[src/rtl/seven_seg_pkg.sv]
// Shared definitions for the seven-segment scan decoder: FSM states, the scan
// sample layout, the blank pattern, the 16 legal cathode patterns and the digit count.
package seven_seg_pkg;

  localparam int NUM_DIGITS = 8;

  typedef enum logic [1:0] {
    IDLE,
    SETTLE,
    LOCKED
  } scan_state_t;

  typedef struct packed {
    logic [7:0] an;
    logic [6:0] ca;
    logic       dp;
  } scan_t;

  // Every line undriven (all active-low signals high) reads as a blank display.
  localparam scan_t SCAN_BLANK = '{an: 8'hFF, ca: 7'h7F, dp: 1'b1};

  // Active-low cathode patterns for hex values 0..F, with Ca[0]=a .. Ca[6]=g.
  localparam logic [6:0] SEG_PATTERN [16] = '{
    7'h40, 7'h79, 7'h24, 7'h30, 7'h19, 7'h12, 7'h02, 7'h78,
    7'h00, 7'h10, 7'h08, 7'h03, 7'h46, 7'h21, 7'h06, 7'h0E
  };

endpackage

[src/rtl/seg7_to_hex.sv]
// Combinational cathode-pattern decoder: maps an active-low 7-segment pattern
// to its hex nibble and flags whether the pattern is one of the 16 legal glyphs.
module seg7_to_hex
  import seven_seg_pkg::*;
(
  input  logic [6:0] ca,
  output logic [3:0] nibble,
  output logic       legal
);

  always_comb begin
    // NOTE: every output gets a default before the search so no latch is inferred.
    nibble = 4'h0;
    legal  = 1'b0;
    for (int i = 0; i < 16; i++) begin
      if (ca == SEG_PATTERN[i]) begin
        nibble = 4'(i);
        legal  = 1'b1;
      end
    end
  end

endmodule

[src/rtl/seven_seg_scan_decoder.sv]
// Recovers hex digits from a multiplexed 8-digit seven-segment display bus.
// Define SEG_SCAN_TIMEOUT_EN to enable the stale-digit watchdog.
module seven_seg_scan_decoder
  import seven_seg_pkg::*;
#(
  parameter int STABLE_CYCLES  = 4,
  parameter int TIMEOUT_CYCLES = 1_000_000
) (
  input  logic                    clk,
  input  logic                    rst,
  input  logic [7:0]              AN,
  input  logic [6:0]              Ca,
  input  logic                    DP,
  output logic [31:0]             hex_value,
  output logic [NUM_DIGITS-1:0]   dp_out,
  output logic [NUM_DIGITS-1:0]   digit_valid,
  output logic                    frame_done,
  output logic                    err_illegal,
  output logic                    err_multi
);

  scan_t                 sync1, sync2, last;
  scan_state_t           state;
  logic [7:0]            cnt;
  logic [NUM_DIGITS-1:0] seen, seen_base, seen_next, anodes;
  logic                  changed, accept, single, multi, legal;
  logic [3:0]            nibble;
  logic [2:0]            idx;

  always_ff @(posedge clk or posedge rst) begin
    if (rst) begin
      sync1 <= SCAN_BLANK;
      sync2 <= SCAN_BLANK;
    end else begin
      // NOTE: sequential state uses non-blocking assignments so both flops shift together.
      sync1 <= '{an: AN, ca: Ca, dp: DP};
      sync2 <= sync1;
    end
  end

  assign changed = (sync2 != last);
  assign accept  = (state == SETTLE) && !changed && (cnt == 8'(STABLE_CYCLES - 1));

  // The counter only advances in SETTLE, so once LOCKED it stays saturated.
  always_ff @(posedge clk or posedge rst) begin
    if (rst) begin
      state <= IDLE;
      cnt   <= 8'd0;
      last  <= SCAN_BLANK;
    end else if (changed) begin
      state <= SETTLE;
      cnt   <= 8'd1;
      last  <= sync2;
    end else begin
      case (state)
        SETTLE: begin
          if (accept) begin
            state <= LOCKED;
            cnt   <= 8'(STABLE_CYCLES);
          end else begin
            cnt <= cnt + 8'd1;
          end
        end
        default: state <= state;
      endcase
    end
  end

  always_comb begin
    anodes = ~last.an;
    idx    = 3'd0;
    for (int k = 0; k < NUM_DIGITS; k++) begin
      if (anodes[k]) idx = 3'(k);
    end
    single    = (anodes != '0) && ((anodes & (anodes - NUM_DIGITS'(1))) == '0);
    multi     = (anodes != '0) && !single;
    seen_base = (seen == '1) ? '0 : seen;
    seen_next = seen_base | anodes;
  end

  seg7_to_hex u_seg7_to_hex (
    .ca     (last.ca),
    .nibble (nibble),
    .legal  (legal)
  );

`ifdef SEG_SCAN_TIMEOUT_EN
  logic [31:0] idle_cnt;
`endif

  // A full seen mask lives for one cycle alongside the frame_done pulse, then clears.
  always_ff @(posedge clk or posedge rst) begin
    if (rst) begin
      hex_value   <= '0;
      dp_out      <= '0;
      digit_valid <= '0;
      seen        <= '0;
      frame_done  <= 1'b0;
      err_illegal <= 1'b0;
      err_multi   <= 1'b0;
`ifdef SEG_SCAN_TIMEOUT_EN
      idle_cnt    <= '0;
`endif
    end else begin
      frame_done  <= 1'b0;
      err_illegal <= 1'b0;
      err_multi   <= 1'b0;
      seen        <= seen_base;
`ifdef SEG_SCAN_TIMEOUT_EN
      if (accept && single && legal) begin
        idle_cnt <= '0;
      end else if (idle_cnt == 32'(TIMEOUT_CYCLES - 1)) begin
        idle_cnt    <= '0;
        digit_valid <= '0;
        seen        <= '0;
      end else begin
        idle_cnt <= idle_cnt + 32'd1;
      end
`endif
      if (accept) begin
        if (single && legal) begin
          hex_value[idx*4 +: 4] <= nibble;
          digit_valid[idx]      <= 1'b1;
          dp_out[idx]           <= ~last.dp;
          seen                  <= seen_next;
          frame_done            <= (seen_next == '1);
        end else if (single) begin
          err_illegal      <= 1'b1;
          digit_valid[idx] <= 1'b0;
        end else if (multi) begin
          err_multi <= 1'b1;
        end
      end
    end
  end

endmodule

[config.mk]
export PLATFORM = asap7
export DESIGN_NAME = seven_seg_scan_decoder
export DESIGN_NICKNAME = d
export VERILOG_FILES = /design/src/rtl/seven_seg_pkg.sv /design/src/rtl/seg7_to_hex.sv /design/src/rtl/seven_seg_scan_decoder.sv
export SDC_FILE = /design/constraint.sdc
export NUM_CORES = 1
export LEC_CHECK = 0
export BUFFER_PORTS_ARGS = -buffer_cell BUFx2_ASAP7_75t_R
export CAP_MARGIN = 5
export CORE_MARGIN = 0.75
export CORE_UTILIZATION = 55
export CORNER = BC
export DETAILED_ROUTE_END_ITERATION = 10
export GPL_TIMING_DRIVEN = 0
export PLACE_DENSITY = 0.79
export SYNTH_ARGS = -nofsm -noshare
export SYNTH_HDL_FRONTEND = slang
export SYNTH_HIERARCHICAL = 1
export SYNTH_MINIMUM_KEEP_SIZE = 0
export SYNTH_SLANG_ARGS = --single-unit
[constraint.sdc]
# times in ps, capacitances in fF
create_clock -name clk -period 860 [get_ports clk]
set_input_delay 43 -clock clk [delete_from_list [all_inputs] [get_ports clk]]
set_output_delay 43 -clock clk [all_outputs]
set_load 1 [all_outputs]
[asap7_excerpts/config.mk]
# Some lines of asap7/config.mk
# A value set with ?= is a default, which the design's own settings replace.
export DONT_USE_CELLS          = *x1p*_ASAP7* *xp*_ASAP7*
export DONT_USE_CELLS          += SDF* ICG*
export PLACE_DENSITY ?= 0.60
export MIN_ROUTING_LAYER       ?= M2
export MIN_CLK_ROUTING_LAYER   ?= M4
export MAX_ROUTING_LAYER       ?= M7
[asap7_excerpts/tech.lef]
# Some lines of asap7/lef/asap7_tech_1x_201209.lef
LAYER M2
  TYPE ROUTING ;
  DIRECTION HORIZONTAL ;
  WIDTH 0.018 ;
  PITCH 0.045 0.036 ;
END M2
LAYER M3
  TYPE ROUTING ;
  DIRECTION VERTICAL ;
  PITCH 0.036 ;
  WIDTH 0.018 ;
END M3
LAYER M4
  TYPE ROUTING ;
  DIRECTION HORIZONTAL ;
  PITCH 0.048 ;
  WIDTH 0.024 ;
END M4
LAYER M5
  TYPE ROUTING ;
  DIRECTION VERTICAL ;
  PITCH 0.048 ;
  WIDTH 0.024 ;
END M5
LAYER M6
  TYPE ROUTING ;
  DIRECTION HORIZONTAL ;
  PITCH 0.064 ;
  WIDTH 0.032 ;
END M6
LAYER M7
  TYPE ROUTING ;
  DIRECTION VERTICAL ;
  PITCH 0.064 ;
  WIDTH 0.032 ;
  TYPE ROUTING ;
  DIRECTION VERTICAL ;
END M7
# Some lines of asap7/lef/asap7sc7p5t_28_R_1x_220121a.lef
SITE asap7sc7p5t
  CLASS CORE ;
  SIZE 0.054 BY 0.270 ;
END asap7sc7p5t
[asap7_excerpts/setRC.tcl]
# Some lines of asap7/setRC.tcl
# kohm/um and fF/um, for estimates until the routed wires are extracted.
set_layer_rc -layer M2 -resistance 4.62311E-02 -capacitance 1.84542E-01
set_layer_rc -layer M3 -resistance 3.63251E-02 -capacitance 1.53955E-01
set_layer_rc -layer M4 -resistance 2.03083E-02 -capacitance 1.89434E-01
set_layer_rc -layer M5 -resistance 1.93005E-02 -capacitance 1.71593E-01
set_layer_rc -layer M6 -resistance 1.18619E-02 -capacitance 1.76146E-01
set_layer_rc -layer M7 -resistance 1.25311E-02 -capacitance 1.47030E-01
set_wire_rc -signal -resistance 3.23151E-02 -capacitance 1.73323E-01
set_wire_rc -clock -resistance 5.13971E-02 -capacitance 1.44549E-01
[asap7_excerpts/cells.lib]
/* An excerpt, not the whole library; the values are those that the flow read. Cells: for some kinds
   of gate, the type with the most total area after synthesis (run 1). Some cells of the worst setup
   path after layout (run 1) are included. Delay tables are given for some arcs of that path, cut to
   the rows and columns near its slews and loads. Of an arc's conditions, only those that set its
   delay on the path are kept. The other tables are samples, cut to their first index points. All
   files have the units and conditions of the first. Everything else is left out. */
/* asap7/lib/NLDM/asap7sc7p5t_AO_RVT_FF_nldm_211120.lib.gz */
library (asap7sc7p5t_AO_RVT_FF_nldm_211120) {
  delay_model : table_lookup;
  capacitive_load_unit (1,ff);
  leakage_power_unit : "1pW";
  time_unit : "1ps";
  voltage_unit : "1V";
  nom_temperature : 0;
  nom_voltage : 0.77;
  operating_conditions (PVT_0P77V_0C) {
    process : 1;
    temperature : 0;
    voltage : 0.77;
  }
  lu_table_template (delay_template_7x7_x1) {
    variable_1 : input_net_transition;
    variable_2 : total_output_net_capacitance;
  }
  cell (AOI21x1_ASAP7_75t_R) {
    area : 0.11664;
    pin (Y) {
      direction : output;
      function : "(!A1 * !B) + (!A2 * !B)";
      max_capacitance : 23.04;
      timing () {
        related_pin : "B";
        timing_sense : negative_unate;
        timing_type : combinational;
        when : "(A1 * !A2)";
        cell_fall (delay_template_7x7_x1) {
          index_1 ("10, 20");
          index_2 ("1.44, 2.88, 5.76");
          values ( \
            "8.12205, 10.7903, 15.9704", \
            "10.2935, 13.6661, 19.081" \
          );
        }
      }
    }
    pin (A1) {
      direction : input;
      capacitance : 1.23979;
      rise_capacitance : 1.22328;
      fall_capacitance : 1.23979;
    }
    pin (A2) {
      direction : input;
      capacitance : 1.08977;
      rise_capacitance : 1.08884;
      fall_capacitance : 1.08977;
    }
    pin (B) {
      direction : input;
      capacitance : 1.24162;
      rise_capacitance : 1.24162;
      fall_capacitance : 1.23913;
    }
  }
}
/* asap7/lib/NLDM/asap7sc7p5t_INVBUF_RVT_FF_nldm_220122.lib.gz */
library (asap7sc7p5t_INVBUF_RVT_FF_nldm_211120) {
  lu_table_template (delay_template_7x7_x1) {
    variable_1 : input_net_transition;
    variable_2 : total_output_net_capacitance;
  }
  cell (BUFx6f_ASAP7_75t_R) {
    area : 0.1458;
    pin (Y) {
      direction : output;
      function : "A";
      max_capacitance : 184.32;
      timing () {
        related_pin : "A";
        timing_sense : positive_unate;
        timing_type : combinational;
        cell_fall (delay_template_7x7_x1) {
          index_1 ("5, 10, 20, 40");
          index_2 ("5.76, 11.52, 23.04");
          values ( \
            "13.293, 16.0337, 20.8956", \
            "14.9841, 17.745, 22.5971", \
            "18.0847, 20.795, 25.6444", \
            "22.59, 25.426, 30.38" \
          );
        }
      }
    }
    pin (A) {
      direction : input;
      capacitance : 1.33316;
      rise_capacitance : 1.33316;
      fall_capacitance : 1.32962;
    }
  }
  cell (INVx1_ASAP7_75t_R) {
    area : 0.04374;
    leakage_power () {
      value : 32.6162;
    }
    pin (Y) {
      direction : output;
      function : "!A";
      max_capacitance : 46.08;
      timing () {
        related_pin : "A";
        timing_sense : negative_unate;
        timing_type : combinational;
        cell_rise (delay_template_7x7_x1) {
          index_1 ("20, 40, 80");
          index_2 ("0.72, 1.44, 2.88, 5.76");
          values ( \
            "8.68634, 11.5546, 16.0743, 23.6779", \
            "11.5826, 15.3862, 21.4407, 30.6086", \
            "15.5679, 20.7902, 28.861, 41.2033" \
          );
        }
      }
    }
    pin (A) {
      direction : input;
      capacitance : 0.683716;
      rise_capacitance : 0.683678;
      fall_capacitance : 0.683716;
    }
  }
}
/* asap7/lib/NLDM/asap7sc7p5t_OA_RVT_FF_nldm_211120.lib.gz */
library (asap7sc7p5t_OA_RVT_FF_nldm_211120) {
  lu_table_template (delay_template_7x7_x1) {
    variable_1 : input_net_transition;
    variable_2 : total_output_net_capacitance;
  }
  cell (OA21x2_ASAP7_75t_R) {
    area : 0.10206;
    leakage_power () {
      value : 118.393;
    }
    pin (Y) {
      direction : output;
      function : "(A1 * B) + (A2 * B)";
      max_capacitance : 92.16;
      timing () {
        related_pin : "A2";
        timing_sense : positive_unate;
        timing_type : combinational;
        cell_rise (delay_template_7x7_x1) {
          index_1 ("10, 20, 40, 80");
          index_2 ("1.44, 2.88");
          values ( \
            "16.5926, 19.1316", \
            "19.3188, 21.8512", \
            "23.0486, 25.6471", \
            "27.9889, 30.6304" \
          );
        }
      }
    }
    pin (A1) {
      direction : input;
      capacitance : 0.618357;
      rise_capacitance : 0.61012;
      fall_capacitance : 0.618357;
    }
    pin (A2) {
      direction : input;
      capacitance : 0.64849;
      rise_capacitance : 0.64849;
      fall_capacitance : 0.648421;
    }
    pin (B) {
      direction : input;
      capacitance : 0.636321;
      rise_capacitance : 0.636321;
      fall_capacitance : 0.629252;
    }
  }
}
/* asap7/lib/NLDM/asap7sc7p5t_SIMPLE_RVT_FF_nldm_211120.lib.gz */
library (asap7sc7p5t_SIMPLE_RVT_FF_nldm_250407) {
  lu_table_template (delay_template_7x7) {
    variable_1 : input_net_transition;
    variable_2 : total_output_net_capacitance;
  }
  cell (AND4x1_ASAP7_75t_R) {
    area : 0.10206;
    pin (Y) {
      direction : output;
      function : "(A * B * C * D)";
      max_capacitance : 46.08;
      timing () {
        related_pin : "D";
        timing_sense : positive_unate;
        timing_type : combinational;
        cell_fall (delay_template_7x7) {
          index_1 ("5, 10");
          index_2 ("1.44, 2.88");
          values ( \
            "13.9406, 17.524", \
            "15.6408, 19.234" \
          );
        }
      }
    }
    pin (A) {
      direction : input;
      capacitance : 0.65759;
      rise_capacitance : 0.656388;
      fall_capacitance : 0.65759;
    }
    pin (B) {
      direction : input;
      capacitance : 0.613859;
      rise_capacitance : 0.613859;
      fall_capacitance : 0.603316;
    }
    pin (C) {
      direction : input;
      capacitance : 0.612111;
      rise_capacitance : 0.612111;
      fall_capacitance : 0.600632;
    }
    pin (D) {
      direction : input;
      capacitance : 0.630056;
      rise_capacitance : 0.630056;
      fall_capacitance : 0.617848;
    }
  }
  cell (NAND2x2_ASAP7_75t_R) {
    area : 0.1458;
    pin (Y) {
      direction : output;
      function : "(!A) + (!B)";
      max_capacitance : 92.16;
      timing () {
        related_pin : "A";
        timing_sense : negative_unate;
        timing_type : combinational;
        cell_rise (delay_template_7x7) {
          index_1 ("5, 10, 20");
          index_2 ("1.44, 2.88, 5.76");
          values ( \
            "7.70223, 9.71987, 13.6363", \
            "9.34862, 11.3785, 15.3199", \
            "12.2252, 14.6549, 18.7669" \
          );
        }
      }
    }
    pin (A) {
      direction : input;
      capacitance : 2.09909;
      rise_capacitance : 2.09909;
      fall_capacitance : 2.03619;
    }
    pin (B) {
      direction : input;
      capacitance : 2.22176;
      rise_capacitance : 2.21795;
      fall_capacitance : 2.22176;
    }
  }
  cell (OR4x1_ASAP7_75t_R) {
    area : 0.10206;
    pin (Y) {
      direction : output;
      function : "(A) + (B) + (C) + (D)";
      max_capacitance : 46.08;
      timing () {
        related_pin : "A";
        timing_sense : positive_unate;
        timing_type : combinational;
        cell_fall (delay_template_7x7) {
          index_1 ("5, 10, 20, 40");
          index_2 ("1.44, 2.88, 5.76");
          values ( \
            "24.5747, 29.284, 37.2037", \
            "25.6279, 30.3266, 38.2458", \
            "28.3186, 33.0125, 40.9382", \
            "33.297, 38.0753, 46.0905" \
          );
        }
      }
    }
    pin (A) {
      direction : input;
      capacitance : 0.65693;
      rise_capacitance : 0.65693;
      fall_capacitance : 0.65538;
    }
    pin (B) {
      direction : input;
      capacitance : 0.613645;
      rise_capacitance : 0.602144;
      fall_capacitance : 0.613645;
    }
    pin (C) {
      direction : input;
      capacitance : 0.612334;
      rise_capacitance : 0.599666;
      fall_capacitance : 0.612334;
    }
    pin (D) {
      direction : input;
      capacitance : 0.630443;
      rise_capacitance : 0.61667;
      fall_capacitance : 0.630443;
    }
  }
  cell (XOR2x2_ASAP7_75t_R) {
    area : 0.16038;
    cell_leakage_power : 157.72;
    leakage_power () {
      value : 157.72;
    }
    pin (Y) {
      direction : output;
      function : "(A * !B) + (!A * B)";
      max_capacitance : 92.16;
    }
    pin (A) {
      direction : input;
      capacitance : 0.995826;
      rise_capacitance : 0.918719;
      fall_capacitance : 0.995826;
    }
    pin (B) {
      direction : input;
      capacitance : 1.08174;
      rise_capacitance : 1.08174;
      fall_capacitance : 1.0752;
    }
  }
}
/* asap7/lib/NLDM/asap7sc7p5t_SEQ_RVT_FF_nldm_220123.lib */
library (asap7sc7p5t_SEQ_RVT_FF_nldm_220123) {
  power_lut_template (passive_power_template_7x1) {
    variable_1 : input_transition_time;
  }
  cell (DFFASRHQNx1_ASAP7_75t_R) {
    area : 0.37908;
    leakage_power () {
      value : 190.671;
    }
    pin (QN) {
      direction : output;
      function : "IQN";
      max_capacitance : 46.08;
    }
    pin (CLK) {
      direction : input;
      capacitance : 0.503152;
      rise_capacitance : 0.503152;
      fall_capacitance : 0.502958;
      internal_power () {
        when : "(!D * !RESETN * !SETN * !QN)";
        rise_power (passive_power_template_7x1) {
          index_1 ("5, 10, 20");
          values ( \
            "0.3345, 0.32966, 0.324972" \
          );
        }
      }
    }
    pin (D) {
      direction : input;
      capacitance : 0.623429;
      rise_capacitance : 0.623429;
      fall_capacitance : 0.620511;
    }
    pin (RESETN) {
      direction : input;
      capacitance : 0.802909;
      rise_capacitance : 0.802909;
      fall_capacitance : 0.800303;
    }
    pin (SETN) {
      direction : input;
      capacitance : 1.16446;
      rise_capacitance : 1.16211;
      fall_capacitance : 1.16446;
    }
    ff (IQN,IQNN) {
      clear : "!SETN";
      clocked_on : "CLK";
      next_state : "!D";
      preset : "!RESETN";
    }
  }
}
=== Use of the excerpt's cells after synthesis (run 1) ===
{| class="wikitable"
|+ Instances and area
! library cell !! count !! total area (µm²)
|-
| DFFASRHQNx1 || 117 || 44.352
|-
| INVx1 || 115 || 5.030
|-
| OA21x2 || 44 || 4.491
|-
| XOR2x2 || 19 || 3.047
|-
| OR4x1 || 20 || 2.041
|-
| AOI21x1 || 13 || 1.516
|-
| AND4x1 || 13 || 1.327
|-
| BUFx6f || 6 || 0.875
|-
| NAND2x2 || 3 || 0.437
|-
| other types (25) || 190 || 17.554
|-
| all cells || 540 || 80.671
|}

=== Slew, load and delay along the final worst setup path (run 1) ===
Loads are pin plus wire capacitance. Wire resistance can move a delay away from a plain table lookup.

* Path type: register -> register
* Clock arrival at the launching flip-flop: 60.8 ps

{| class="wikitable"
|+ Arcs
! library cell !! pins !! edges !! input wire delay (ps) !! slew at the input (ps) !! fanout !! load (fF) !! arc delay (ps)
|-
| DFFASRHQNx1 || CLK -> QN || rise -> fall || 0.0 || 10.9 || 2 || 1.92 || 44.3
|-
| INVx1 || A -> Y || fall -> rise || 0.2 || 22.2 || 6 || 5.54 || 23.7
|-
| INVx1 || A -> Y || rise -> fall || 0.4 || 37.5 || 5 || 3.33 || 19.3
|-
| OA211x2 || A2 -> Y || fall -> fall || 0.3 || 25.3 || 1 || 0.59 || 26.5
|-
| AO32x1 || B2 -> Y || fall -> fall || 0.0 || 9.0 || 2 || 1.64 || 25.1
|-
| AO21x1 || B -> Y || fall -> fall || 0.2 || 13.3 || 2 || 1.59 || 19.3
|-
| OR4x1 || A -> Y || fall -> fall || 0.2 || 11.6 || 3 || 3.32 || 31.5
|-
| INVx1 || A -> Y || fall -> rise || 1.0 || 24.2 || 2 || 2.24 || 15.0
|-
| AOI21x1 || B -> Y || rise -> fall || 0.2 || 19.4 || 3 || 2.68 || 12.9
|-
| AND2x2 || B -> Y || fall -> fall || 0.2 || 20.5 || 2 || 1.52 || 19.0
|-
| AND4x1 || D -> Y || fall -> fall || 0.1 || 7.7 || 1 || 1.64 || 15.3
|-
| BUFx6f || A -> Y || fall -> fall || 0.2 || 10.9 || 8 || 10.42 || 16.7
|-
| BUFx12f || A -> Y || fall -> fall || 1.1 || 14.1 || 10 || 12.34 || 16.7
|-
| NAND2x2 || A -> Y || fall -> rise || 1.4 || 11.0 || 5 || 3.77 || 12.8
|-
| OA21x2 || A2 -> Y || rise -> rise || 0.3 || 23.2 || 1 || 0.70 || 18.6
|}

* Data arrival time: 383.0 ps
* Required time: 905.5 ps
* Setup slack: 522.5 ps

==> results_dict.tcl, run 1 <==
set metrics [dict create \
    synth_seq_cells 117 \
    row_count 44 \
    drt_first_pass_iters 4 \
    period_share_pct 39.2 \
    crit_required_ps 905 \
    final-max-slew-violation-count 0 \
    synthToLayoutAreaGrowth_pct 25.6 \
    tightest_slew_ps 107 \
    synth_area_um2 80.7 \
    n_antenna_cell 0 \
    worst_hold_slack_ps 3.98 \
    stdcell_count 879 \
    vias 5462 \
    coreArea_um2 144 \
    grt_pass1_wl_um 2380 \
    arrival_ps 383 \
    synthSimpleGateAreaFrac_pct 17.1 \
    grt_util_m2_pct 21.4 \
    clkSinkCount 117 \
    floorplan.die.height_um 13.6 \
    wl_per_cell_um 1.64 \
    htreeDepth 4 \
    use_m3_pct 22.6 \
    synth-compound-area-share_pct 14.5 \
    setup_viol 0 \
    clockBufferDepth 2 \
    critPathCaptureType "flip-flop" \
    nFillCells 739 \
    synth_area_leaders "DFFASRHQNx1 55%, INVx1 6.2%, OA21x2 5.6%" \
    port-buffer-count 68 \
    syn_avg_cell_area_um2 0.149 \
    fin_skew_ps 4.28 \
    gp_congestion 0.606 \
    powerDensity_mw_per_mm2 4000 \
    p_leak_nw 51.8 \
    regArea_um2 44.4 \
    dpl.hpwl_um 1050 \
    synth_xor_area_share_pct 3.78 \
    drc 0 \
    rsz0062_at_grt "false" \
    cts_root_buf "BUFx4" \
    cts_tree "built" \
    synthAdderAreaFrac_pct 0 \
    numCtsBuffers 17 \
    status "completed" \
    yosys.area.top_type "DFFASRHQNx1" \
    dp_slack_ps 531 \
    startpoint_type "flip-flop" \
    multi_input_area_um2 28.5 \
    finalNetCount 796 \
    grt_most_used_layer "M3" \
    drt_iter0_markers 121 \
    vias_per_cell 6.21 \
    hold_violations 0 \
    grt_pass1_vias 5253 \
    fin_ws_ps 522 \
    ys_types 34 \
    vdd_drop_max_mv 1.86 \
    grt_util_m4_pct 2.92 \
    slew_headroom_pct 66.5 \
    crit_fanout 10 \
    worstHoldPathType "in2reg" \
    drt-total-wl_um 1440 \
    fmax_ghz 2.96 \
    layout-drive-gt1-share_pct 32.4 \
    clock_latency_ps 62 \
    ys_warn_count 33 \
    cap_violations 0 \
    postCtsSetupBuffers 0 \
    synth_comb_area_leader "simple AND/OR/NAND/NOR gates" \
    clkTransAtPathRegs_ps 11 \
    dieArea_um2 185 \
    placed_cells 814 \
    ys_seq_area_share_pct 55.0 \
    postRouteAntennaNets 0 \
    synth_top_cell_area_share_pct 55.0 \
    die_x_um 13.6 \
    syn_inst 540 \
    initial_utilization_pct 56.1 \
    grt_use_total_pct 10.3 \
    critPathKind "reg2reg" \
    final.min_clock_period_ps 338 \
    overflow 0 \
    grt_max_degree 43 \
    final.setup.tns_ps 0 \
    io_pins 69 \
]
==> synthesized netlist by cell type, drive strengths merged <==
cell	number
AND2	13
AND3	19
AND4	13
AND5	3
AO21	35
AO22	1
AO32	1
AOI21	13
AOI22	2
BUF	27
DFFASRHQN	117
INV	116
NAND2	27
NAND3	1
NOR2	23
OA21	44
OA211	3
OA22	1
OAI21	10
OAI22	3
OR2	6
OR3	19
OR4	21
OR5	2
TIEHI	1
XOR2	19
==> cell usage in the layout (no fill, tap or decap), types with 3 or more instances in the layout <==
master / n
TIEHIx1: 117
BUFx10: 16
AND4x1: 13
OAI22x1: 3
AO21x1: 34
OR4x1: 20
NOR2x1: 23
NAND2x2: 3
OR3x1: 19
NAND2x1: 24
AOI21x1: 13
AND2x2: 13
AND3x1: 18
OA21x2: 44
AND5x1: 3
BUFx6f: 6
OR2x2: 6
BUFx2: 121
INVx1: 114
INVx5: 3
OA211x2: 3
INVx3: 6
XOR2x2: 19
OAI21x1: 10
DFFASRHQNx1: 117
INVx4: 3
==> layer usage <==
layer | wire length, um | up-vias
M7 | 0 | -
M6 | 0 | 0
M5 | 40 | 0
M4 | 138 | 46
M3 | 785 | 349
M2 | 473 | 2974
M1 | - | 2093
==> final timing paths <==
kind                                           from  slack, ps  cells past startpoint                     to
worst max-delay path            last[4]$_DFFE_PP1P_        522                     14  dp_out[4]$_DFFE_PP0P_
worst min-delay path                          AN[0]          4                      3     sync1[8]$_DFF_PP1_
worst max register to register  last[4]$_DFFE_PP1P_        522                     14  dp_out[4]$_DFFE_PP0P_
worst min register to register  sync1[15]$_DFF_PP1_         29                      1    sync2[15]$_DFF_PP1_
max in group asynchronous                       rst        739                      5    sync1[10]$_DFF_PP1_
min in group asynchronous                       rst          5                      3     cnt[4]$_DFFE_PP0P_
==> what timing repair did <==
action,CTS,global route
hold buffers,33,0
endpoints found under the hold margin,20,0
gates resized for setup,0,0
==> per-stage QoR <==
stage	util, %	total power, mW	cell area (um^2)
6_report	70.5	0.406	101
5_1_grt	70.5	0.417	101
4_1_cts	70.5	0.407	101
3_5_place_dp	65.4	0.176	93.9
3_3_place_gp	64.9	0.174	93.3
2_1_floorplan	-	0.170	85.7
==> state kept, by name, indices dropped and copies added, names as in the netlist <==
register,flops
digit_valid,8
sync2,16
frame_done,1
seen,8
dp_out,8
hex_value,32
sync1,16
last,16
err_illegal,1
state,2
err_multi,1
cnt,8
==> worst max-delay path, cell delays in order, from the launching register on <==
cell and delay (ps):
DFFASRHQNx1 44, INVx1 24, INVx1 19, OA211x2 26
AO32x1 25, AO21x1 19, OR4x1 32, INVx1 15
AOI21x1 13, AND2x2 19, AND4x1 15, BUFx6f 17
BUFx12f 17, NAND2x2 13, OA21x2 19
==> where the power goes <==
part	total (mW)	switching [mW]	internal [mW]
registers	0.140	0.00262	0.137
logic	0.0374	0.0227	0.0146
clock network	0.229	0.0911	0.138
==> kinds of logic (layout without fill, tap and decap cells) <==
group           after synthesis  after routing
buf+inv                     143            278
flops                       117            117
compound gates              113            113
xor+xnor                     19             19
simple gates                147            147
other cells                   1            117
==> cell type report <==
| class | count | share of cell area, % |
|---|---|---|
| clock inverters | 10 | 0.849 |
| plain buffers | 27 | 2.59 |
| tie cells | 117 | 5.05 |
| well taps | 88 | 2.53 |
| clock buffers | 22 | 4.04 |
| inverters | 116 | 5.07 |
| repair buffers | 103 | 7.90 |
| multi-input cells | 279 | 28.2 |
| flip-flops and latches | 117 | 43.8 |
(Power assumes the default switching activity.)
==> run 2: changes to the inputs <==
--- a/config.mk
+++ b/config.mk
@@ -8,11 +8,11 @@
 export BUFFER_PORTS_ARGS = -buffer_cell BUFx2_ASAP7_75t_R
 export CAP_MARGIN = 5
 export CORE_MARGIN = 0.75
-export CORE_UTILIZATION = 55
+export CORE_UTILIZATION = 53
 export CORNER = BC
 export DETAILED_ROUTE_END_ITERATION = 10
 export GPL_TIMING_DRIVEN = 0
-export PLACE_DENSITY = 0.79
+export PLACE_DENSITY = 0.8
 export SYNTH_ARGS = -nofsm -noshare
 export SYNTH_HDL_FRONTEND = slang
 export SYNTH_HIERARCHICAL = 1
==> constraint.sdc (replaced) <==
# times in ps, capacitances in fF
create_clock -name clk -period 270 [get_ports clk]
set_input_delay 13.5 -clock clk [delete_from_list [all_inputs] [get_ports clk]]
set_output_delay 13.5 -clock clk [all_outputs]
set_load 1 [all_outputs]
==> run 2 against run 1 <==
Net effect:
- the flow now finishes with violations (setup timing)
- routed wire length is 7.6% higher
- final area up 5.8%
- power rose to 3.3 times the previous value
- hold slack lost 1.0 ps
- die area is 3.4% higher
- final cell count rose by 7.7%
- worst setup slack lost 560 ps
- combinational power grew to 3.7 times the previous value
- clock power grew to 3.3 times the previous value
==> results_dict.tcl, run 2 (synthesis results as in run 1) <==
set metrics [dict create \
    n_antenna_cell 0 \
    coreArea_um2 150 \
    r2r_start "last[5]$_DFFE_PP1P_" \
    critPathCaptureType "flip-flop" \
    cp_common_cell "BUFx6f" \
    io_pins 69 \
    clock_power_share_pct 56.5 \
    crit_fanout 6 \
    synthToLayoutAreaGrowth_pct 32.8 \
    status "finished with violations" \
    cap_violations 0 \
    placement.cell_area_um2 94.3 \
    arrival_ps 355 \
    fin_skew_ps 3.93 \
    die_x_um 13.8 \
    layout_common_cells "168 x BUFx2, 117 x DFFASRHQNx1, 117 x TIEHIx1" \
    cts_root_buf "BUFx4" \
    worst_hold_slack_ps 2.96 \
    fmax_ghz 3.25 \
    m2_length_um 525 \
    tightest_slew_ps 117 \
    cp_top_family "compound AO/OA/AOI/OAI gates" \
    rr_worst_depth 15 \
    regMostFlops "hex_value" \
    period_share_pct 114 \
    swShare_pct 28.0 \
    grt_max_degree 49 \
    powerDensity_mw_per_mm2 12500 \
    rsz0062_at_grt "true" \
    clockBufferDepth 2 \
    cp_slowest_cell "DFFASRHQNx1" \
    slew_headroom_pct 63.4 \
    highest_layer "M5" \
    internal_power_mw 0.968 \
    drt_first_pass_iters 4 \
    htreeDepth 4 \
    gp_congestion 0.612 \
    grt_pass1_vias 5662 \
    layout-drive-gt1-share_pct 38.7 \
    dieArea_um2 191 \
    numCtsBuffers 17 \
    fin_area_um2 107 \
    clkTransAtPathRegs_ps 11 \
    port-buffer-count 68 \
    path_depth 15 \
    drc 0 \
    hold_violations 0 \
    seqPwrFrac_pct 33.1 \
    drt-total-wl_um 1550 \
    clkSinkCount 117 \
    setup_viol 49 \
    vdd_drop_max_mv 4.28 \
    regArea_um2 44.4 \
    startpoint_type "flip-flop" \
    clock_latency_ps 62 \
    largest_reg_flops 32 \
    nFillCells 717 \
    worstHoldPathType "in2async" \
    placed_cells 816 \
    m3WireLength_um 845 \
    fin_ws_ps -37.8 \
    p_sw_mw 0.377 \
    cts_tree "built" \
    dr_wl_m4_um 130 \
    drt_iter0_markers 151 \
    initial_utilization_pct 53.9 \
    critPathKind "reg2reg" \
    vias_per_cell 6.20 \
    slowest_delay_ps 42 \
    grt_pass1_wl_um 2570 \
    floorplan.die.height_um 13.8 \
    stdcell_count 947 \
    worstPathBufferInverterCount 6 \
    multi_input_area_um2 28.7 \
    wl_per_cell_um 1.64 \
    grt_use_total_pct 10.4 \
    postRouteAntennaNets 0 \
    dpl.hpwl_um 1070 \
    final-max-slew-violation-count 0 \
    finalNetCount 862 \
    vias 5875 \
    power_frac_comb_pct 10.4 \
    final.min_clock_period_ps 308 \
    crit_path_start "last[5]$_DFFE_PP1P_" \
    path_cells "INVx1 -> BUFx6f -> INVx3 -> OA211x2 -> AO32x1 -> AO21x1 -> OR4x1 -> INVx2 -> AOI21x1 -> AND2x2 -> AND4x1 -> BUFx6f -> BUFx12f -> NAND2x2 -> OA21x2" \
    violations "setup timing" \
    crit_required_ps 317 \
    overflow 0 \
    layout.cells.most_common "BUFx2" \
    row_count 45 \
    p_leak_nw 56.8 \
]
run 2: cell types whose count changed in the layout (fill, tap and decap cells not counted), sizes merged:
cell,delta
BUF,+66
run 2: final timing paths:
path,end,slack [ps]
worst min-delay path,cnt[2]$_DFFE_PP0P_,3
worst min register to register,sync2[0]$_DFF_PP1_,29
min in group clk,sync1[12]$_DFF_PP1_,10
max in group asynchronous,last[12]$_DFFE_PP1P_,193
worst max register to register,hex_value[18]$_DFFE_PP0P_,-38
worst max-delay path,hex_value[18]$_DFFE_PP0P_,-38
run 2: layout make-up:
class	count	share of cell area, %
Buffer	27	2.64
Clock buffer	22	4.07
Clock inverter	10	0.776
Inverter	116	4.90
Multi-Input combinational cell	279	26.8
Sequential cell	117	41.4
Tap cell	90	2.45
Tie cell	117	4.78
Timing Repair Buffer	169	12.2
run 2: worst register-to-register path, stage delays in order (launching register included):
cell         delay, ps
DFFASRHQNx1         42
INVx1               11
BUFx6f              16
INVx3                5
OA211x2             24
AO32x1              24
AO21x1              19
OR4x1               30
INVx2               11
AOI21x1              9
AND2x2              18
AND4x1              17
BUFx6f              18
BUFx12f             16
NAND2x2             13
OA21x2              19
run 2: metal layers:
metal  track usage (%)  vias to the layer above
M3                22.8                      352
M5                3.42                        0
M2                21.3                     3240
M1                   -                     2225
M6                   0                        0
M7                   0                        -
M4                2.92                       58
run 2: power by group through the flow:
stage | sequential [mW] | clock [mW] | combinational [mW]
3_3_place_gp | 0.454 | 0 | 0.101
4_1_cts | 0.445 | 0.763 | 0.137
5_1_grt | 0.445 | 0.785 | 0.147
2_1_floorplan | 0.453 | 0 | 0.0881
3_5_place_dp | 0.453 | 0 | 0.107
6_report | 0.444 | 0.760 | 0.140
run 2: per-stage QoR:
step | power [mW] | setup TNS [ps] | setup WS, ps | util, %
final | 1.34 | -1412 | -37.8 | 71.6
after global routing | 1.38 | -1910 | -47.6 | 71.6
after CTS | 1.34 | -1507 | -39.9 | 71.4
after detailed placement | 0.560 | -1608 | -48.0 | 63.0
after global placement | 0.555 | -1444 | -44.6 | 62.6
after floorplan | 0.541 | -618 | -25.5 | -
run 2: repair_timing:
| item | CTS | global route |
|---|---|---|
| gates cloned | 2 | 0 |
| endpoints found under the setup margin | 55 | 55 |
| pin swaps | 4 | 3 |
| gates resized for setup | 6 | 3 |
| hold endpoints to repair | 49 | 0 |
| hold buffers | 84 | 0 |
| setup buffers | 10 | 3 |
==> run 3: changes to the inputs <==
--- a/config.mk
+++ b/config.mk
@@ -8,11 +8,12 @@
 export BUFFER_PORTS_ARGS = -buffer_cell BUFx2_ASAP7_75t_R
 export CAP_MARGIN = 5
 export CORE_MARGIN = 0.75
-export CORE_UTILIZATION = 53
+export CORE_UTILIZATION = 55
 export CORNER = BC
+export CTS_BUF_LIST = BUFx4_ASAP7_75t_R BUFx8_ASAP7_75t_R
 export DETAILED_ROUTE_END_ITERATION = 10
 export GPL_TIMING_DRIVEN = 0
-export PLACE_DENSITY = 0.8
+export PLACE_DENSITY = 0.82
 export SYNTH_ARGS = -nofsm -noshare
 export SYNTH_HDL_FRONTEND = slang
 export SYNTH_HIERARCHICAL = 1
==> run 3 against run 2 <==
Net effect:
- the flow still finishes with violations (setup timing)
- register-to-register slack got worse by 8 ps
- power fell by 11%
- sequential share of layout area rose by 0.46 points
- critical path type unchanged
- largest cell class unchanged
==> results_dict.tcl, run 3 (synthesis results as in run 1) <==
set metrics [dict create \
    htreeDepth 4 \
    final-max-slew-violation-count 0 \
    largest_reg_flops 32 \
    r2r_setup_slack_ps -46 \
    cap_violations 0 \
    floorplan.die.height_um 13.6 \
    fin_ws_ps -45.6 \
    vias_per_cell 6.13 \
    path_cells "INVx1 -> BUFx6f -> NAND2x1 -> OR4x1 -> NOR2x1 -> OR3x1 -> OR4x1 -> INVx1 -> AOI21x1 -> AND2x2 -> AND4x1 -> BUFx6f -> BUFx4 -> AO21x1 -> OA21x2" \
    setup_viol 55 \
    rsz0062_at_grt "true" \
    status "finished with violations" \
    crit_path_end "hex_value[0]$_DFFE_PP0P_" \
    seqPwrFrac_pct 37.2 \
    swShare_pct 28.9 \
    r2r_start "last[5]$_DFFE_PP1P_" \
    row_count 44 \
    dieArea_um2 185 \
    fin_skew_ps 4.04 \
    crit_fanout 8 \
    hold_violations 0 \
    cts_tree "built" \
    critPathKind "reg2reg" \
    fin_area_um2 106 \
    stdcell_count 940 \
    arrival_ps 358 \
    startpoint_type "flip-flop" \
    overflow 0 \
    period_share_pct 117 \
    layout_common_cells "157 x BUFx2, 117 x DFFASRHQNx1, 117 x TIEHIx1" \
    vias 5761 \
    gp_congestion 0.599 \
    initial_utilization_pct 56.1 \
    violations "setup timing" \
    tightest_slew_ps 102 \
    die_x_um 13.6 \
    internal_power_mw 0.849 \
    postRouteAntennaNets 0 \
    clock_power_share_pct 51.2 \
    numCtsBuffers 17 \
    slowest_delay_ps 43 \
    rr_endpoint "hex_value[0]$_DFFE_PP0P_" \
    placement.cell_area_um2 94.2 \
    grt_pass1_wl_um 2490 \
    p_leak_nw 55.8 \
    wl_per_cell_um 1.63 \
    drc 0 \
    power_frac_comb_pct 11.7 \
    grt_max_degree 49 \
    power_mw 1.19 \
    critPathCaptureType "flip-flop" \
    final.min_clock_period_ps 316 \
    regArea_um2 44.4 \
    drt_iter0_markers 99 \
    cp_top_family "simple AND/OR/NAND/NOR gates" \
    p_sw_mw 0.345 \
    min_path_cells 5 \
    io_pins 69 \
    layout.cells.most_common "BUFx2" \
    drt-total-wl_um 1540 \
    fmax_ghz 3.17 \
    placed_cells 814 \
    synthToLayoutAreaGrowth_pct 31.4 \
    layout-drive-gt1-share_pct 38.3 \
    crit_required_ps 312 \
    clock_latency_ps 58 \
    n_antenna_cell 0 \
    clkSinkCount 117 \
    worstHoldPathType "in2reg" \
    slew_headroom_pct 68.0 \
    cts_root_buf "BUFx4" \
    grt_use_total_pct 10.8 \
    vdd_drop_max_mv 3.46 \
    regMostFlops "hex_value" \
    port-buffer-count 68 \
    rr_worst_depth 15 \
    drt_first_pass_iters 4 \
    finalNetCount 857 \
    crit_path_start "last[5]$_DFFE_PP1P_" \
    dpl.hpwl_um 1060 \
    coreArea_um2 144 \
    clockBufferDepth 2 \
    final_util_pct 73.8 \
    powerDensity_mw_per_mm2 11300 \
    path_depth 15 \
    grt_pass1_vias 5619 \
    multi_input_area_um2 28.8 \
    nFillCells 679 \
    worstPathBufferInverterCount 5 \
    cp_slowest_cell "DFFASRHQNx1" \
    clkTransAtPathRegs_ps 11 \
]
-- run 3: area by class of cell --
| type | count | area share, % |
|---|---|---|
| inverters | 116 | 4.91 |
| clock buffers | 23 | 3.38 |
| tie cells | 117 | 4.83 |
| plain buffers | 27 | 2.67 |
| multi-input cells | 279 | 27.2 |
| clock inverters | 9 | 0.619 |
| repair buffers | 164 | 12.2 |
| flip-flops and latches | 117 | 41.8 |
| well taps | 88 | 2.42 |
-- run 3: worst min-delay path by stage --
stage | startpoint | end | slack (ps)
CTS | AN[1] | sync1[9]$_DFF_PP1_ | 0.1
global route | DP | sync1[0]$_DFF_PP1_ | 0.02
detailed placement | AN[3] | sync1[11]$_DFF_PP1_ | 15
finish | DP | sync1[0]$_DFF_PP1_ | 2
floorplan | DP | sync1[0]$_DFF_PP1_ | 4
global placement | AN[1] | sync1[9]$_DFF_PP1_ | 15
-- run 3: metrics by stage --
step / hold slack [ps] / setup slack [ps] / TNS, ps
final: 2.38 / -45.6 / -1805
after global routing: 0.0173 / -50.2 / -2080
after CTS: 0.121 / -40.6 / -1583
after detailed placement: 14.6 / -49.6 / -1702
after global placement: 14.5 / -44.8 / -1456
after floorplan: 3.53 / -25.5 / -618
-- run 3: metal layers --
layer  wire length [um]  global-route usage (%)
M3                  863                    24.6
M2                  493                    21.1
M6                    0                       0
M5                   48                    3.86
M4                  131                    2.77
M7                    0                       0
-- run 3: what timing repair did --
item	4_1_cts	5_1_grt
pin swaps	6	4
resized for setup	6	2
hold endpoints to repair	46	5
hold buffers	68	5
gates cloned	1	0
endpoints found under the setup margin	55	55
setup buffers	12	8
-- run 3: power by group through the flow --
stage                     Clock [mW]  Combinational [mW]  Sequential [mW]
after floorplan                    0              0.0881            0.453
after global placement             0               0.101            0.454
after detailed placement           0               0.107            0.453
after CTS                      0.616               0.133            0.444
after global routing           0.637               0.146            0.445
final                          0.611               0.139            0.444
-- run 3: tightest hold or removal path, cell delays in order --
cell and delay [ps]:
BUFx2 10, BUFx2 12, BUFx2 12, BUFx2 12, BUFx2 12
